The PDK used here is IHP SG13G2 with a modified .lib file: the timing, capacitance and power values were changed, while the .lef, .gds and wire RC files are unchanged. All results below are for the modified .lib, and differ from what the original PDK gives.

<file path="src/rtl/keypad_pkg.sv">
// keypad_pkg: key map, FSM states and counter sizing shared by the keypad
// emulator and the keypad scanner so both ends agree on the matrix wiring.
package keypad_pkg;

    localparam int KEY_W    = 4;
    localparam int NUM_ROWS = 4;
    localparam int NUM_COLS = 4;

    typedef enum logic [2:0] {
        ST_IDLE,
        ST_BOUNCE_IN,
        ST_HOLD,
        ST_BOUNCE_OUT,
        ST_GAP
    } state_t;

    // Row r = key[3:2] is driven by strobe bit (3-r).
    function automatic logic [1:0] key_to_strobe_bit(input logic [KEY_W-1:0] key);
        return 2'(NUM_ROWS - 1) - key[3:2];
    endfunction

    // Column c = key[1:0] is reported on row_sense bit c.
    function automatic logic [NUM_COLS-1:0] key_to_row_onehot(input logic [KEY_W-1:0] key);
        return NUM_COLS'(1) << key[1:0];
    endfunction

    // Width able to count 0..n, never narrower than one bit.
    function automatic int cnt_w(input int n);
        return (n < 1) ? 1 : $clog2(n + 1);
    endfunction

endpackage

</file>
<file path="src/rtl/keypad_contact_bounce.sv">
// keypad_contact_bounce: contact chatter generator; starts at init_level and
// inverts every BOUNCE_TOGGLE cycles for BOUNCE_LEN cycles after start.
module keypad_contact_bounce
    import keypad_pkg::*;
#(
    parameter int BOUNCE_LEN    = 8,
    parameter int BOUNCE_TOGGLE = 2
) (
    input  logic clk,
    input  logic rst,
    input  logic start,
    input  logic init_level,
    output logic contact_bounce,
    output logic bounce_done
);

    localparam int CW = cnt_w(BOUNCE_LEN);
    localparam int TW = cnt_w(BOUNCE_TOGGLE);

    logic          r_active;
    logic [CW-1:0] r_cnt;
    logic [TW-1:0] r_tog;
    logic          r_level;
    logic          w_flip;

    assign w_flip         = r_tog == TW'(BOUNCE_TOGGLE - 1);
    assign bounce_done    = r_active && (r_cnt == CW'(BOUNCE_LEN - 1));
    assign contact_bounce = r_level;

    always_ff @(posedge clk) begin
        if (rst) begin
            r_active <= 1'b0;
            r_cnt    <= '0;
            r_tog    <= '0;
            r_level  <= 1'b0;
        end else if (start) begin
            r_active <= 1'b1;
            r_cnt    <= '0;
            r_tog    <= '0;
            r_level  <= init_level;
        end else if (r_active) begin
            r_active <= !bounce_done;
            r_cnt    <= r_cnt + 1'b1;
            r_tog    <= w_flip ? '0 : r_tog + 1'b1;
            r_level  <= r_level ^ w_flip;
        end
    end

endmodule

</file>
<file path="src/rtl/keypad_matrix_emulator.sv">
// keypad_matrix_emulator: passive 4x4 keypad model; plays press commands as
// bounce / hold / release bounce / gap and answers the scanner's column strobes.
module keypad_matrix_emulator
    import keypad_pkg::*;
#(
    parameter int HOLD_W        = 16,
    parameter int BOUNCE_LEN    = 8,
    parameter int BOUNCE_TOGGLE = 2,
    parameter int GAP_LEN       = 16
) (
    input  logic              clk,
    input  logic              rst,
    input  logic              cmd_valid,
    output logic              cmd_ready,
    input  logic [KEY_W-1:0]  cmd_key,
    input  logic [HOLD_W-1:0] cmd_hold,
    input  logic [3:0]        scan_strobe,
    output logic [3:0]        row_sense,
    output logic              busy,
    output logic              done,
    output logic [KEY_W-1:0]  cur_key
);

    localparam int  GW     = cnt_w(GAP_LEN);
    localparam bit  HAS_BN = BOUNCE_LEN > 0;

    state_t            r_state;
    logic [HOLD_W-1:0] r_hold;
    logic [GW-1:0]     r_gap;
    logic              r_busy;
    logic              r_done;
    logic [KEY_W-1:0]  r_key;

    logic w_accept;
    logic w_hold_last;
    logic w_gap_last;
    logic w_start_in;
    logic w_start_out;
    logic w_bounce;
    logic w_bounce_done;
    logic w_contact;

    assign cmd_ready   = (r_state == ST_IDLE) && !rst;
    assign w_accept    = cmd_valid && cmd_ready;
    assign w_hold_last = (r_state == ST_HOLD) && (r_hold == '0);
    assign w_gap_last  = r_gap == GW'(GAP_LEN > 0 ? GAP_LEN - 1 : 0);
    assign w_start_in  = w_accept && HAS_BN;
    assign w_start_out = w_hold_last && HAS_BN;

    keypad_contact_bounce #(
        .BOUNCE_LEN    (BOUNCE_LEN),
        .BOUNCE_TOGGLE (BOUNCE_TOGGLE)
    ) u_bounce (
        .clk            (clk),
        .rst            (rst),
        .start          (w_start_in || w_start_out),
        .init_level     (w_start_in),
        .contact_bounce (w_bounce),
        .bounce_done    (w_bounce_done)
    );

    always_comb begin
        w_contact = (r_state == ST_HOLD) ||
                    (((r_state == ST_BOUNCE_IN) || (r_state == ST_BOUNCE_OUT)) && w_bounce);
        row_sense = (w_contact && scan_strobe[key_to_strobe_bit(r_key)]) ?
                    key_to_row_onehot(r_key) : 4'b0000;
    end

    // done is raised on the last gap cycle and the FSM lingers one more cycle
    // in GAP so cmd_ready only returns after the pulse.
    always_ff @(posedge clk) begin
        if (rst) begin
            r_state <= ST_IDLE;
            r_hold  <= '0;
            r_gap   <= '0;
            r_busy  <= 1'b0;
            r_done  <= 1'b0;
            r_key   <= '0;
        end else begin
            r_done <= 1'b0;
            case (r_state)
                ST_IDLE: if (w_accept) begin
                    r_key   <= cmd_key;
                    r_hold  <= (cmd_hold == '0) ? '0 : cmd_hold - 1'b1;
                    r_busy  <= 1'b1;
                    r_state <= HAS_BN ? ST_BOUNCE_IN : ST_HOLD;
                end
                ST_BOUNCE_IN: if (w_bounce_done) r_state <= ST_HOLD;
                ST_HOLD: if (w_hold_last) begin
                    r_state <= HAS_BN ? ST_BOUNCE_OUT : ST_GAP;
                    r_gap   <= '0;
                end else begin
                    r_hold <= r_hold - 1'b1;
                end
                ST_BOUNCE_OUT: if (w_bounce_done) begin
                    r_state <= ST_GAP;
                    r_gap   <= '0;
                end
                ST_GAP: if (r_done) begin
                    r_state <= ST_IDLE;
                end else if (w_gap_last) begin
                    r_done <= 1'b1;
                    r_busy <= 1'b0;
                end else begin
                    r_gap <= r_gap + 1'b1;
                end
                default: r_state <= ST_IDLE;
            endcase
        end
    end

    assign busy    = r_busy;
    assign done    = r_done;
    assign cur_key = r_key;

endmodule

</file>
<file path="config.mk">
export PLATFORM = ihp-sg13g2
export DESIGN_NAME = keypad_matrix_emulator
export DESIGN_NICKNAME = d
export VERILOG_FILES = /design/src/rtl/keypad_pkg.sv /design/src/rtl/keypad_contact_bounce.sv /design/src/rtl/keypad_matrix_emulator.sv
export SDC_FILE = /design/constraint.sdc
export NUM_CORES = 1
export LEC_CHECK = 0
export ABC_AREA = 1
export BUFFER_PORTS_ARGS = -buffer_cell sg13g2_buf_4
export CAP_MARGIN = 10
export CORE_MARGIN = 22
export CORE_UTILIZATION = 64
export CTS_CLUSTER_DIAMETER = 120
export DETAILED_ROUTE_END_ITERATION = 12
export LIB_FILES = /design/modified/sg13g2_stdcell_typ_1p20V_25C.lib
export PLACE_DENSITY = 0.85
export SKIP_CTS_REPAIR_TIMING = 1
export SLEW_MARGIN = 20
export SYNTH_ARGS = -nofsm -noshare
export SYNTH_HDL_FRONTEND = slang
export SYNTH_SLANG_ARGS = --single-unit
</file>
<file path="constraint.sdc">
create_clock -name clk -period 2.44 [get_ports clk]
set_input_delay 0.244 -clock clk [delete_from_list [all_inputs] [get_ports clk]]
set_output_delay 0.244 -clock clk [all_outputs]
set_load 0.1 [all_outputs]
</file>
<file path="ihp-sg13g2_excerpts/config.mk">
# From ihp-sg13g2/config.mk (excerpt)
# The design's config.mk overrides what is set with ?=.
export DONT_USE_CELLS += \
sg13g2_lgcp_1 \
sg13g2_sighold \
sg13g2_slgcp_1 \
sg13g2_dfrbp_2
export IO_PLACER_V ?= Metal2
export IO_PLACER_H ?= Metal3
export MIN_ROUTING_LAYER    ?= Metal2
export MAX_ROUTING_LAYER    ?= Metal5
</file>
<file path="ihp-sg13g2_excerpts/tech.lef">
# From ihp-sg13g2/lef/sg13g2_tech.lef (excerpt)
LAYER Metal1
  TYPE ROUTING ;
  DIRECTION HORIZONTAL ;
  PITCH 0.42 ;
  WIDTH 0.16 ;
END Metal1
LAYER Metal2
  TYPE ROUTING ;
  DIRECTION VERTICAL ;
  PITCH 0.48 ;
  WIDTH 0.20 ;
END Metal2
LAYER Metal3
  TYPE ROUTING ;
  DIRECTION HORIZONTAL ;
  PITCH 0.42 ;
  WIDTH 0.20 ;
END Metal3
LAYER Metal4
  TYPE ROUTING ;
  DIRECTION VERTICAL ;
  PITCH 0.48 ;
  WIDTH 0.20 ;
END Metal4
LAYER Metal5
  TYPE ROUTING ;
  DIRECTION HORIZONTAL ;
  PITCH 0.42 ;
  WIDTH 0.20 ;
END Metal5
# From ihp-sg13g2/lef/sg13g2_stdcell.lef (excerpt)
SITE CoreSite
  CLASS CORE ;
  SIZE 0.48 BY 3.78 ;
END CoreSite
</file>
<file path="ihp-sg13g2_excerpts/setRC.tcl">
# From ihp-sg13g2/setRC.tcl (excerpt)
# kohm/um and pF/um, for estimates until the routed wires are extracted.
set_layer_rc -layer Metal2 -resistance 2.53519E-03 -capacitance 1.69121E-04
set_layer_rc -layer Metal3 -resistance 1.54329E-03 -capacitance 1.82832E-04
set_layer_rc -layer Metal4 -resistance 6.31424E-04 -capacitance 1.66454E-04
set_layer_rc -layer Metal5 -resistance 6.84051E-04 -capacitance 8.57431E-05
set_wire_rc -signal -resistance 2.07259E-03 -capacitance 1.73072E-04
set_wire_rc -clock -resistance 2.48603E-03 -capacitance 1.44812E-04
</file>
<file path="ihp-sg13g2_excerpts/modified/cells.lib">
/* Modified .lib (not the original IHP SG13G2 values) */
/* Excerpt of the modified library that the flow read. Cells: for some kinds of gate, the type with
   the most instances after synthesis of run 1. It also covers part of the worst setup path after
   synthesis of run 1. Delay tables are given for some arcs of that path, cut to the rows and
   columns near its slews and loads. The other tables are samples, cut to their first index points.
   Other cells, attributes and tables are omitted. */
/* /design/modified/sg13g2_stdcell_typ_1p20V_25C.lib (modified) */
library (sg13g2_stdcell_typ_1p20V_25C) {
  delay_model : table_lookup;
  capacitive_load_unit (1,pf);
  leakage_power_unit : "1pW";
  time_unit : "1ns";
  voltage_unit : "1V";
  input_threshold_pct_fall : 50;
  input_threshold_pct_rise : 50;
  nom_voltage : 1.2;
  output_threshold_pct_fall : 50;
  output_threshold_pct_rise : 50;
  slew_lower_threshold_pct_fall : 20;
  slew_lower_threshold_pct_rise : 20;
  slew_upper_threshold_pct_fall : 80;
  slew_upper_threshold_pct_rise : 80;
  power_lut_template (POWER_7x7ds1) {
    variable_1 : input_transition_time;
    variable_2 : total_output_net_capacitance;
  }
  lu_table_template (TIMING_DELAY_7x7ds1) {
    variable_1 : input_net_transition;
    variable_2 : total_output_net_capacitance;
  }
  power_lut_template (passive_POWER_7x1ds1) {
    variable_1 : input_transition_time;
  }
  cell (sg13g2_a21oi_1) {
    area : 9.072;
    cell_leakage_power : 81.2787;
    pin (Y) {
      direction : "output";
      function : "!((A1*A2)+B1)";
      timing () {
        related_pin : "A1";
        timing_sense : negative_unate;
        timing_type : combinational;
        cell_rise (TIMING_DELAY_7x7ds1) {
          index_1 ("0.0186, 0.0966, 0.174, 0.3294");
          index_2 ("0.001, 0.0234");
          values ( \
            "0.0375282, 0.142962", \
            "0.0581182, 0.16893", \
            "0.0693893, 0.190762", \
            "0.0833928, 0.229263" \
          );
        }
      }
    }
    pin (A1) {
      direction : "input";
      capacitance : 0.00265225;
      rise_capacitance : 0.00262761;
      fall_capacitance : 0.00267689;
    }
    pin (A2) {
      direction : "input";
      capacitance : 0.00268355;
      rise_capacitance : 0.00272432;
      fall_capacitance : 0.00264278;
    }
    pin (B1) {
      direction : "input";
      capacitance : 0.0025329;
      rise_capacitance : 0.00259494;
      fall_capacitance : 0.00247086;
    }
  }
  cell (sg13g2_and3_1) {
    area : 12.7008;
    cell_leakage_power : 112.93;
    pin (X) {
      direction : "output";
      function : "(A*B*C)";
      timing () {
        related_pin : "A";
        timing_sense : positive_unate;
        timing_type : combinational;
        cell_rise (TIMING_DELAY_7x7ds1) {
          index_1 ("0.0186, 0.0966, 0.174");
          index_2 ("0.001, 0.0234");
          values ( \
            "0.0800114, 0.147302", \
            "0.108313, 0.176058", \
            "0.128916, 0.198027" \
          );
        }
      }
    }
    pin (A) {
      direction : "input";
      capacitance : 0.00228215;
      rise_capacitance : 0.00227574;
      fall_capacitance : 0.00228855;
    }
    pin (B) {
      direction : "input";
      capacitance : 0.00226297;
      rise_capacitance : 0.00230088;
      fall_capacitance : 0.00222506;
    }
    pin (C) {
      direction : "input";
      capacitance : 0.00227023;
      rise_capacitance : 0.00231895;
      fall_capacitance : 0.00222151;
    }
  }
  cell (sg13g2_buf_1) {
    area : 7.2576;
    cell_leakage_power : 65.087;
    pin (X) {
      direction : "output";
      function : "A";
      timing () {
        related_pin : "A";
        timing_sense : positive_unate;
        timing_type : combinational;
        cell_rise (TIMING_DELAY_7x7ds1) {
          index_1 ("0.0186, 0.0966, 0.174");
          index_2 ("0.001, 0.0234, 0.039");
          values ( \
            "0.0482099, 0.111856, 0.154124", \
            "0.0804851, 0.144751, 0.187089", \
            "0.100674, 0.165656, 0.207913" \
          );
        }
      }
    }
    pin (A) {
      direction : "input";
      capacitance : 0.00185598;
      rise_capacitance : 0.00188004;
      fall_capacitance : 0.00183192;
    }
  }
  cell (sg13g2_dfrbpq_1) {
    area : 48.9888;
    cell_leakage_power : 372.677;
    pin (Q) {
      direction : "output";
      function : "IQ";
      timing () {
        related_pin : "CLK";
        timing_sense : non_unate;
        timing_type : rising_edge;
        cell_rise (TIMING_DELAY_7x7ds1) {
          index_1 ("0.0186, 0.0966");
          index_2 ("0.0648, 0.108, 0.18");
          values ( \
            "0.495011, 0.670737, 0.963528", \
            "0.55073, 0.726572, 1.01955" \
          );
        }
      }
    }
    pin (CLK) {
      direction : "input";
      capacitance : 0.00282507;
      rise_capacitance : 0.00302874;
      fall_capacitance : 0.00258746;
      internal_power () {
        rise_power (passive_POWER_7x1ds1) {
          index_1 ("0.0186, 0.0966, 0.174");
          values ( \
            "0.00740136, 0.00714254, 0.00716022" \
          );
        }
      }
    }
    pin (D) {
      direction : "input";
      capacitance : 0.00144801;
      rise_capacitance : 0.00143772;
      fall_capacitance : 0.00145831;
    }
    pin (RESET_B) {
      direction : "input";
      capacitance : 0.00518839;
      rise_capacitance : 0.00519852;
      fall_capacitance : 0.00517995;
    }
    ff (IQ,IQN) {
      clear : "RESET_B'";
      clocked_on : "CLK";
      next_state : "D";
    }
  }
  cell (sg13g2_inv_1) {
    area : 5.4432;
    cell_leakage_power : 39.692;
    pin (Y) {
      direction : "output";
      function : "!(A)";
      timing () {
        related_pin : "A";
        timing_sense : negative_unate;
        timing_type : combinational;
        cell_fall (TIMING_DELAY_7x7ds1) {
          index_1 ("0.0186, 0.0966, 0.174, 0.3294, 0.6408, 1.263");
          index_2 ("0.001, 0.0234");
          values ( \
            "0.020878, 0.0757556", \
            "0.0416684, 0.123743", \
            "0.0529271, 0.15949", \
            "0.0671665, 0.212982", \
            "0.0866946, 0.291997", \
            "0.112266, 0.401556" \
          );
        }
      }
      internal_power () {
        related_pin : "A";
        rise_power (POWER_7x7ds1) {
          index_1 ("0.0186, 0.0966");
          index_2 ("0.001, 0.0234");
          values ( \
            "0.000804736, 0.00103484", \
            "0.000804498, 0.000906751" \
          );
        }
      }
    }
    pin (A) {
      direction : "input";
      capacitance : 0.00260938;
      rise_capacitance : 0.00265647;
      fall_capacitance : 0.0025623;
    }
  }
  cell (sg13g2_nand2_1) {
    area : 7.2576;
    cell_leakage_power : 92.62;
    pin (Y) {
      direction : "output";
      function : "!(A*B)";
      timing () {
        related_pin : "A";
        timing_sense : negative_unate;
        timing_type : combinational;
        cell_rise (TIMING_DELAY_7x7ds1) {
          index_1 ("0.0186, 0.0966, 0.174");
          index_2 ("0.001, 0.0234");
          values ( \
            "0.0302149, 0.115524", \
            "0.0581284, 0.172252", \
            "0.0720585, 0.2172" \
          );
        }
      }
    }
    pin (A) {
      direction : "input";
      capacitance : 0.00337654;
      rise_capacitance : 0.00342534;
      fall_capacitance : 0.00332774;
    }
    pin (B) {
      direction : "input";
      capacitance : 0.0034844;
      rise_capacitance : 0.00362236;
      fall_capacitance : 0.00334643;
    }
  }
  cell (sg13g2_nor2_1) {
    area : 7.2576;
    cell_leakage_power : 62.1926;
    pin (Y) {
      direction : "output";
      function : "!(A+B)";
      timing () {
        related_pin : "B";
        timing_sense : negative_unate;
        timing_type : combinational;
        cell_rise (TIMING_DELAY_7x7ds1) {
          index_1 ("0.0186, 0.0966");
          index_2 ("0.001, 0.0234, 0.039, 0.0648, 0.108");
          values ( \
            "0.0329626, 0.156132, 0.239919, 0.37775, 0.608627", \
            "0.054236, 0.188965, 0.272844, 0.411207, 0.642473" \
          );
        }
      }
      internal_power () {
        related_pin : "B";
        rise_power (POWER_7x7ds1) {
          index_1 ("0.0186, 0.0966");
          index_2 ("0.001, 0.0234, 0.039");
          values ( \
            "0.00124528, 0.00147819, 0.00147959", \
            "0.00119877, 0.00133699, 0.00135679" \
          );
        }
      }
    }
    pin (A) {
      direction : "input";
      capacitance : 0.00249336;
      rise_capacitance : 0.00246999;
      fall_capacitance : 0.00251673;
    }
    pin (B) {
      direction : "input";
      capacitance : 0.00239363;
      rise_capacitance : 0.00245407;
      fall_capacitance : 0.00233318;
    }
  }
  cell (sg13g2_or3_1) {
    area : 12.7008;
    cell_leakage_power : 91.4423;
    pin (X) {
      direction : "output";
      function : "(A+B+C)";
      timing () {
        related_pin : "A";
        timing_sense : positive_unate;
        timing_type : combinational;
        cell_rise (TIMING_DELAY_7x7ds1) {
          index_1 ("0.0186, 0.0966, 0.174");
          index_2 ("0.001, 0.0234");
          values ( \
            "0.0568096, 0.116333", \
            "0.092789, 0.15266", \
            "0.11725, 0.178082" \
          );
        }
      }
    }
    pin (A) {
      direction : "input";
      capacitance : 0.00290554;
      rise_capacitance : 0.00291739;
      fall_capacitance : 0.0028937;
    }
    pin (B) {
      direction : "input";
      capacitance : 0.00283095;
      rise_capacitance : 0.00287211;
      fall_capacitance : 0.00278979;
    }
    pin (C) {
      direction : "input";
      capacitance : 0.00269145;
      rise_capacitance : 0.00279932;
      fall_capacitance : 0.00258359;
    }
  }
  cell (sg13g2_tiehi) {
    area : 7.2576;
    cell_leakage_power : 32.517;
    pin (L_HI) {
      direction : "output";
      function : "1";
    }
  }
  cell (sg13g2_xnor2_1) {
    area : 14.5152;
    cell_leakage_power : 103.227;
    pin (Y) {
      direction : "output";
      function : "!(A^B)";
      timing () {
        related_pin : "A";
        timing_sense : non_unate;
        timing_type : combinational;
        cell_rise (TIMING_DELAY_7x7ds1) {
          index_1 ("0.0186, 0.0966, 0.174");
          index_2 ("0.001, 0.0234");
          values ( \
            "0.0456927, 0.156589", \
            "0.0688278, 0.18361", \
            "0.0831996, 0.206948" \
          );
        }
      }
    }
    pin (A) {
      direction : "input";
      capacitance : 0.00539692;
      rise_capacitance : 0.00542878;
      fall_capacitance : 0.00536506;
    }
    pin (B) {
      direction : "input";
      capacitance : 0.00488478;
      rise_capacitance : 0.00490523;
      fall_capacitance : 0.00486433;
    }
  }
}
</file>
# results with the modified .lib
# == The excerpt's cells in the synthesized netlist of run 1 ==
# synth_cells_by_type
lib_cell,count,area_um2
inv_1,89,484.4
nor2_1,71,515.3
a21oi_1,51,462.7
dfrbpq_1,38,1861.6
xnor2_1,15,217.7
nand2_1,9,65.3
buf_1,7,50.8
and3_1,1,12.7
or3_1,1,12.7
tiehi,1,7.3
other types (17),109,1219.3
all cells,392,4909.8

# == Slew, load and delay along the worst setup path after synthesis of run 1 ==
# Ideal clock, no wire load.
# synth_launch
path_type,register to output
launch_clk_at_ns,0.0000
# synth_path_arcs
lib_cell,pins,edges,input_slew_ns,load_pF,arc_delay_ns
dfrbpq_1,CLK->Q,rise->rise,0.0000,0.1051,0.6457
inv_1,A->Y,rise->fall,0.6332,0.0098,0.1667
a21oi_1,A1->Y,fall->rise,0.1361,0.0027,0.0728
a21oi_1,A2->Y,rise->fall,0.0516,0.0023,0.0494
nor2_1,B->Y,fall->rise,0.0324,0.0027,0.0460
inv_1,A->Y,rise->fall,0.0404,0.0047,0.0369
nor2_1,B->Y,fall->rise,0.0263,0.0027,0.0442
inv_1,A->Y,rise->fall,0.0882,0.0047,0.0524
nor2_1,B->Y,fall->rise,0.0357,0.1000,0.5733
# synth_capture
arrival_ns,1.6875
required_time_ns,2.1960
setup_slack_ns,0.5085

# results with the modified .lib
==> results of run 1 <==
-- worst min-delay path: stages --
cell	delay, ns
sg13g2_buf_4	0.05
sg13g2_a21oi_1	0.05
sg13g2_inv_1	0.02
-- path summary, 6_finish.rpt --
| path | from | endpoint | slack, ns | cells after the start |
|---|---|---|---|---|
| max | r_hold[0] | r_hold[13] | 0.42 | 13 |
| min | cmd_key[3] | cur_key[3] | 0.20 | 3 |
| max reg2reg | r_hold[0] | r_hold[13] | 0.42 | 13 |
| min reg2reg | r_gap[3] | r_gap[3] | 0.41 | 2 |
-- through the flow --
step                hold WS, ns  total power [mW]  setup slack (ns)  cells  cell area, um2
floorplan                0.3621             1.328            0.5085    429            5178
global placement         0.3797             1.462            0.5827    469            5683
detailed placement       0.3985             1.497            0.4570    469            5683
CTS                      0.1938             1.776            0.4311    480            5842
global route             0.1853             1.915            0.2002    480            5842
finish                   0.1982             1.772            0.4182    480            5842
-- where the power goes --
group	internal, mW	switching (mW)	total [mW]
Sequential	0.720	0.0823	0.802
Clock	0.135	0.140	0.275
Combinational	0.202	0.493	0.695
Total	1.06	0.715	1.77
-- synth_stat cells --
library cell	number	area, um2
sg13g2_a21oi_1	51	462.7
sg13g2_a21oi_2	1	14.52
sg13g2_a221oi_1	1	14.52
sg13g2_and2_1	1	9.072
sg13g2_and3_1	1	12.70
sg13g2_buf_1	7	50.80
sg13g2_buf_2	3	27.22
sg13g2_buf_8	3	70.76
sg13g2_dfrbpq_1	38	1862
sg13g2_inv_1	89	484.4
sg13g2_inv_2	1	7.258
sg13g2_nand2_1	9	65.32
sg13g2_nand2_2	3	32.66
sg13g2_nand2b_1	4	36.29
sg13g2_nand2b_2	1	14.52
sg13g2_nand3_1	1	9.072
sg13g2_nor2_1	71	515.3
sg13g2_nor2_2	11	119.8
sg13g2_nor2b_1	7	63.50
sg13g2_nor3_1	54	489.9
sg13g2_nor3_2	1	16.33
sg13g2_nor4_1	3	32.66
sg13g2_nor4_2	8	174.2
sg13g2_or3_1	1	12.70
sg13g2_tiehi	1	7.258
sg13g2_xnor2_1	15	217.7
sg13g2_xor2_1	6	87.09
-- layer usage --
layer / up-vias / global-route usage (%) / wire length (um)
Metal1: 1398 / - / -
Metal2: 1040 / 19.06 / 4867
Metal3: 43 / 10.35 / 3429
Metal4: 0 / 0 / 178
Metal5: - / 0 / 0
-- layout make-up --
cell class / count / area [um2]
multi-input cells: 250 / 2400
flip-flops and latches: 38 / 1862
fillers: 342 / 1422
repair buffers: 53 / 653.2
inverters: 90 / 491.7
tie cells: 38 / 275.8
clock buffers: 11 / 159.7
-- state kept, by name, summed over array words and instances, names as in the netlist --
name,count
done,1
u_bounce.contact_bounce,1
r_gap,5
cur_key,4
u_bounce.r_tog,2
u_bounce.r_active,1
r_state,3
r_hold,16
busy,1
u_bounce.r_cnt,4
-- kinds of logic (layout without fill, tap and decap cells) --
group	Yosys count	in the layout
xor gates and xnor gates	21	21
and+or+nand+nor	176	176
buffers and inverters	103	154
other	1	38
AOI/OAI and AO/OA	53	53
DFF	38	38
==> impl_summary.log, run 1 <==
[metrics] horizontal die dimension: 131.6 um
[metrics] number of standard cells after synthesis: 392
[metrics] buffering stage count on the worst path with inverters included: 3
[metrics] number of global-route vias before repair: 2508
[metrics] remaining number of nets flagged by the antenna check after routing: 0
[metrics] Placement Rows: 22
[metrics] post-route fraction of the period consumed by the critical path: 82.86%
[metrics] Yosys warnings: 1
[metrics] syn avg cell area: 12.52 um2
[metrics] tapcells inserted: 0
[metrics] diode count: 0
[metrics] largest voltage drop on the vdd net: 0.002638 V
[metrics] # port buffers: 37
[metrics] Detailed Place HPWL: 7033 um
[metrics] starting utilization of the core area: 67.58%
[metrics] placeable core area: 7265 um2
[metrics] routed vias/inst: 5.169
[metrics] Largest stage delay, worst path: 0.29 ns
[metrics] detailed-route wire length: 8475 um
[metrics] Highest Clock Rate: 494.6 MHz
[metrics] post-synthesis instance area: 4910 um2
[metrics] # Max-Cap Violations: 0
[metrics] status: finished, final reports clean
[metrics] required time of the critical path: 2.48 ns
[metrics] slew of the pin with the lowest slew margin: 0.2563 ns
[metrics] number of DRC markers after the initial detailed-route iteration: 142
[metrics] clock period minus final worst setup slack: 2.022 ns
[metrics] number of max-fanout violations in the final report: 0
[metrics] post-synth cell types: 27
[metrics] die height: 131.6 um
[metrics] commonest cells after routing, fill and taps aside: 89 x sg13g2_inv_1, 71 x sg13g2_nor2_1, 54 x sg13g2_nor3_1
[metrics] routed len/inst: 17.66 um
[metrics] class of the most critical hold timing path: input pin to flip-flop
[metrics] Final Net Count: 507
[metrics] maximum number of pins on one net before global-route repair: 9
[metrics] power per standard cell area: 303.3 nW/um2
[metrics] portion of netlist area occupied by mux cells: 0%
[metrics] setup TNS after final layout: 0 ns
[metrics] buffer depth of the longest clock path: 2
[metrics] unrepaired setup endpoints after global routing: false
[metrics] Residual DRC: 0
[metrics] DIE AREA: 17310 um2
[metrics] clock slew seen by the registers of the worst setup and hold paths: 0.04 ns
[metrics] ordered list of cells on the worst path: nor2_2 > inv_2 > nor4_2 > nand2_2 > nor4_2 > nand2_2 > nor4_2 > a21oi_2 > nor2_2 > buf_1 > buf_1 > nor3_1 > nor2_2
[metrics] number of slew-limit violations in the final report: 0
[metrics] First-pass DRT Iterations: 4
[metrics] most common library cell in the layout ignoring fill and taps: sg13g2_inv_1
[metrics] number of synthesized register bits: 38
[metrics] portion of the post-synthesis area used by sequential elements: 37.92%
[metrics] number of failing setup endpoints in the final timing report: 0
[metrics] share of final-layout standard cells stronger than drive strength 1: 15.42%
[metrics] final count of hold timing violations: 0
[metrics] routed via count: 2481
[metrics] clock tree root driver cell: sg13g2_buf_4
[metrics] antenna violations before repair: 0
[metrics] kind of capture point of the worst setup path: flip-flop
[metrics] area growth from synthesis to layout: 18.99%
[metrics] CP startpoint kind: flip-flop
[metrics] Arr. time, crit path: 2.06 ns
[metrics] number of clock sinks: 38
[metrics] complex-gate fraction of the synthesized area: 10.01%
[metrics] H-tree levels: 3
[metrics] I/O pins: 38
[metrics] CTS tree: done
[metrics] leakage dissipation: 74.03 nW
[metrics] number of buffers created by CTS: 9
[metrics] synthesized-area fraction occupied by and/or/nand/nor cells: 32.67%
[metrics] top fanout value on the critical path: 8
[metrics] grt ovf: 0
[metrics] Util after Layout: 80.42%
[metrics] critical path's slowest cell: sg13g2_dfrbpq_1
[metrics] xor/xnor share of the synthesized area: 6.208%
[metrics] family of cells with the greatest summed delay on the critical path: simple AND/OR/NAND/NOR gates
[metrics] Global Route Usage Sum: 7.078%
[metrics] headroom to the max-slew limit: 89.78%
[metrics] first-pass GRT wire length: 14030 um
[metrics] GPL Wtd Cong: 0.5159
[metrics] Post-Route Skew: 0.005168 ns
[metrics] main combinational cell family by area after synthesis: simple AND/OR/NAND/NOR gates
[metrics] Clock Latency Late Sink: 0.22 ns
[metrics] Worst Setup Path Type: flip-flop to flip-flop
Power figures use the tool's default switching activity.
==> run 2, diff against run 1 <==
--- a/config.mk
+++ b/config.mk
@@ -5,15 +5,15 @@
 export SDC_FILE = /design/constraint.sdc
 export NUM_CORES = 1
 export LEC_CHECK = 0
-export ABC_AREA = 1
+export ABC_AREA = 0
 export BUFFER_PORTS_ARGS = -buffer_cell sg13g2_buf_4
 export CAP_MARGIN = 10
 export CORE_MARGIN = 22
-export CORE_UTILIZATION = 64
+export CORE_UTILIZATION = 58
 export CTS_CLUSTER_DIAMETER = 120
 export DETAILED_ROUTE_END_ITERATION = 12
 export LIB_FILES = /design/modified/sg13g2_stdcell_typ_1p20V_25C.lib
-export PLACE_DENSITY = 0.85
+export PLACE_DENSITY = 0.79
 export SKIP_CTS_REPAIR_TIMING = 1
 export SLEW_MARGIN = 20
 export SYNTH_ARGS = -nofsm -noshare
==> constraint.sdc (replaced) <==
create_clock -name clk -period 1.9 [get_ports clk]
set_input_delay 0.19 -clock clk [delete_from_list [all_inputs] [get_ports clk]]
set_output_delay 0.19 -clock clk [all_outputs]
set_load 0.1 [all_outputs]
# results with the modified .lib
==> impl_summary.log, run 2 <==
[metrics] horizontal die dimension: 130.6 um
[metrics] commonest cells after routing, fill and taps aside: 48 x sg13g2_buf_4, 44 x sg13g2_nor2_1, 38 x sg13g2_dfrbpq_1, 38 x sg13g2_tiehi, 34 x sg13g2_o21ai_1
[metrics] I/O pins: 38
[metrics] CP startpoint kind: flip-flop
[metrics] main flop type after synthesis: sg13g2_dfrbpq_1
[metrics] # Max-Cap Violations: 0
[metrics] headroom to the max-slew limit: 88.69%
[metrics] portion of the post-synthesis area used by sequential elements: 42.79%
[metrics] Worst Setup Path Type: flip-flop to output port
[metrics] most common library cell in the layout ignoring fill and taps: sg13g2_buf_4
[metrics] routed vias/inst: 5.819
[metrics] starting utilization of the core area: 60.56%
[metrics] flop2flop setup slack: 0.27 ns
[metrics] Crit Reg-Reg Startpoint: r_state[1]
[metrics] number of DRC markers after the initial detailed-route iteration: 128
[metrics] maximum number of pins on one net before global-route repair: 9
[metrics] diode count: 0
[metrics] Highest Clock Rate: 600.6 MHz
[metrics] number of slew-limit violations in the final report: 0
[metrics] number of max-fanout violations in the final report: 0
[metrics] Final Net Count: 414
[metrics] final count of hold timing violations: 0
[metrics] kind of capture point of the worst setup path: output port
[metrics] number of standard cells after synthesis: 301
[metrics] clock slew seen by the registers of the worst setup and hold paths: 0.04 ns
[metrics] Yosys warnings: 1
[metrics] Cell Count Post-Placement: 376
[metrics] required time of the critical path: 1.71 ns
[metrics] status: finished, final reports clean
[metrics] # port buffers: 37
[metrics] design area: 5325 um2
[metrics] most common cell in the netlist: sg13g2_nor2_1
[metrics] Clock Latency Late Sink: 0.21 ns
[metrics] overall power after layout: 1.332 mW
[metrics] post-synth cell types: 32
[metrics] Placed Instance Area: 5166 um2
[metrics] number of synthesized register bits: 38
[metrics] First-pass DRT Iterations: 4
[metrics] placeable core area: 7185 um2
[metrics] setup TNS after final layout: 0 ns
[metrics] Arr. time, crit path: 1.47 ns
[metrics] number of buffers created by CTS: 9
[metrics] post-route fraction of the period consumed by the critical path: 87.63%
[metrics] die height: 130.6 um
[metrics] number of stages on the worst hold path: 2
[metrics] Detailed Place HPWL: 6344 um
[metrics] area share of the leading cell type in the synthesized netlist: 42.79%
[metrics] largest voltage drop on the vdd net: 0.002141 V
[metrics] endpoint of the worst register-to-register path: r_hold[1]
[metrics] worst setup path endpoint: row_sense[1]
[metrics] Largest regs: r_hold x16, r_gap x5
[metrics] number of inserted filler cells in the final layout: 353
[metrics] share of final-layout standard cells stronger than drive strength 1: 14.73%
[metrics] ordered list of cells on the worst path: nor2b_1 > and2_1 > a21oi_1 > nand3b_1 > nor2_2 > buf_4
[metrics] remaining number of nets flagged by the antenna check after routing: 0
[metrics] start point of the critical path: r_state[1]
[metrics] Largest stage delay, worst path: 0.34 ns
[metrics] number of failing setup endpoints in the final timing report: 0
[metrics] buffer depth of the longest clock path: 2
[metrics] antenna violations before repair: 0
[metrics] Residual DRC: 0
[metrics] Global Route Usage Sum: 6.661%
[metrics] Post-Route Skew: 0.004225 ns
[metrics] cell types with the largest area share after synthesis: sg13g2_dfrbpq_1 43%, sg13g2_nor2_1 7.7%, sg13g2_o21ai_1 7.1%, sg13g2_a21oi_1 5.0%, sg13g2_nor3_1 4.8%
[metrics] reg2reg path depth: 8
[metrics] first-pass GRT wire length: 13230 um
[metrics] most flop-heavy register: r_hold
[metrics] most area-hungry cell type in the Yosys netlist: sg13g2_dfrbpq_1
[metrics] number of global-route vias before repair: 2291
[metrics] final cell count without fillers: 387
[metrics] slew of the pin with the lowest slew margin: 0.2837 ns
[metrics] grt ovf: 0
[metrics] leakage dissipation: 88.94 nW
[metrics] post-synthesis instance area: 4351 um2
[metrics] unrepaired setup endpoints after global routing: false
[metrics] most used standard cells in the synthesized netlist: 46 x sg13g2_nor2_1, 38 x sg13g2_dfrbpq_1, 34 x sg13g2_o21ai_1, 24 x sg13g2_a21oi_1, 23 x sg13g2_nor3_1
[metrics] routed len/inst: 20.84 um
[metrics] critical path's slowest cell: sg13g2_dfrbpq_1
[metrics] syn avg cell area: 14.45 um2
[metrics] clock period minus final worst setup slack: 1.665 ns
[metrics] CTS tree: done
[metrics] area growth from synthesis to layout: 22.39%
[metrics] H-tree levels: 3
[metrics] GPL Wtd Cong: 0.5168
[metrics] tapcells inserted: 0
[metrics] DIE AREA: 17060 um2
[metrics] clock tree root driver cell: sg13g2_buf_4
[metrics] flip-flop count of the largest register after layout: 16
[metrics] power per standard cell area: 250.1 nW/um2
[metrics] routed via count: 2252
[metrics] top fanout value on the critical path: 7
[metrics] Placement Rows: 22
[metrics] class of the most critical hold timing path: input pin to flip-flop
[metrics] detailed-route wire length: 8065 um
[metrics] number of clock sinks: 38
run 2: layout make-up:
cell class / instances / area (um2) / share of cell area [%]
multi-input cells: 241 / 2342 / 43.99
flip-flops and latches: 38 / 1862 / 34.96
repair buffers: 52 / 647.7 / 12.16
tie cells: 38 / 275.8 / 5.179
clock buffers: 11 / 159.7 / 2.998
inverters: 7 / 38.10 / 0.7155
run 2: logic make-up after synthesis:
kind of cell	after synthesis	share of synthesized area [%]
compound gates	68	15.01
simple gates	156	32.11
xor+xnor	13	4.337
buf+inv	21	3.461
mux	4	2.127
other cells	1	0.1668
flops	38	42.79
run 2: worst min-delay path by stage:
stage	start	to	slack, ns
floorplan	cmd_key[1]	cur_key[1]	0.31
global placement	rst	r_state[0]	0.36
detailed placement	rst	r_state[0]	0.36
CTS	rst	r_state[0]	0.13
global route	rst	r_gap[2]	0.13
finish	rst	r_state[0]	0.14
run 2: metal layers:
metal | wire length [um] | track usage, % | vias to the layer above
Metal1 | - | - | 1219
Metal2 | 4415 | 17.31 | 1005
Metal3 | 3511 | 10.21 | 28
Metal4 | 138 | 0 | 0
Metal5 | 0 | 0 | -
run 2: per-stage QoR:
step                utilization (%)  hold WS (ns)  setup WS (ns)
finish                        74.12        0.1412         0.2350
global route                  74.12        0.1267        0.07444
CTS                           74.12        0.1304         0.2398
detailed placement            71.89        0.3614         0.2652
global placement              71.89        0.3608         0.3009
floorplan                         -        0.3134        -0.3364
run 2: power breakdown:
| group | internal (mW) | total [mW] | switching, mW |
|---|---|---|---|
| Clock | 0.173 | 0.353 | 0.180 |
| Combinational | 0.0712 | 0.207 | 0.135 |
| Sequential | 0.753 | 0.772 | 0.0196 |
run 2: worst max-delay path: cells and delay by family, from the launching register on:
| family | cells | cell delay, ns |
|---|---|---|
| and+or+nand+nor | 4 | 0.69 |
| AOI/OAI and AO/OA | 1 | 0.07 |
| DFF | 1 | 0.34 |
| buffers and inverters | 1 | 0.17 |
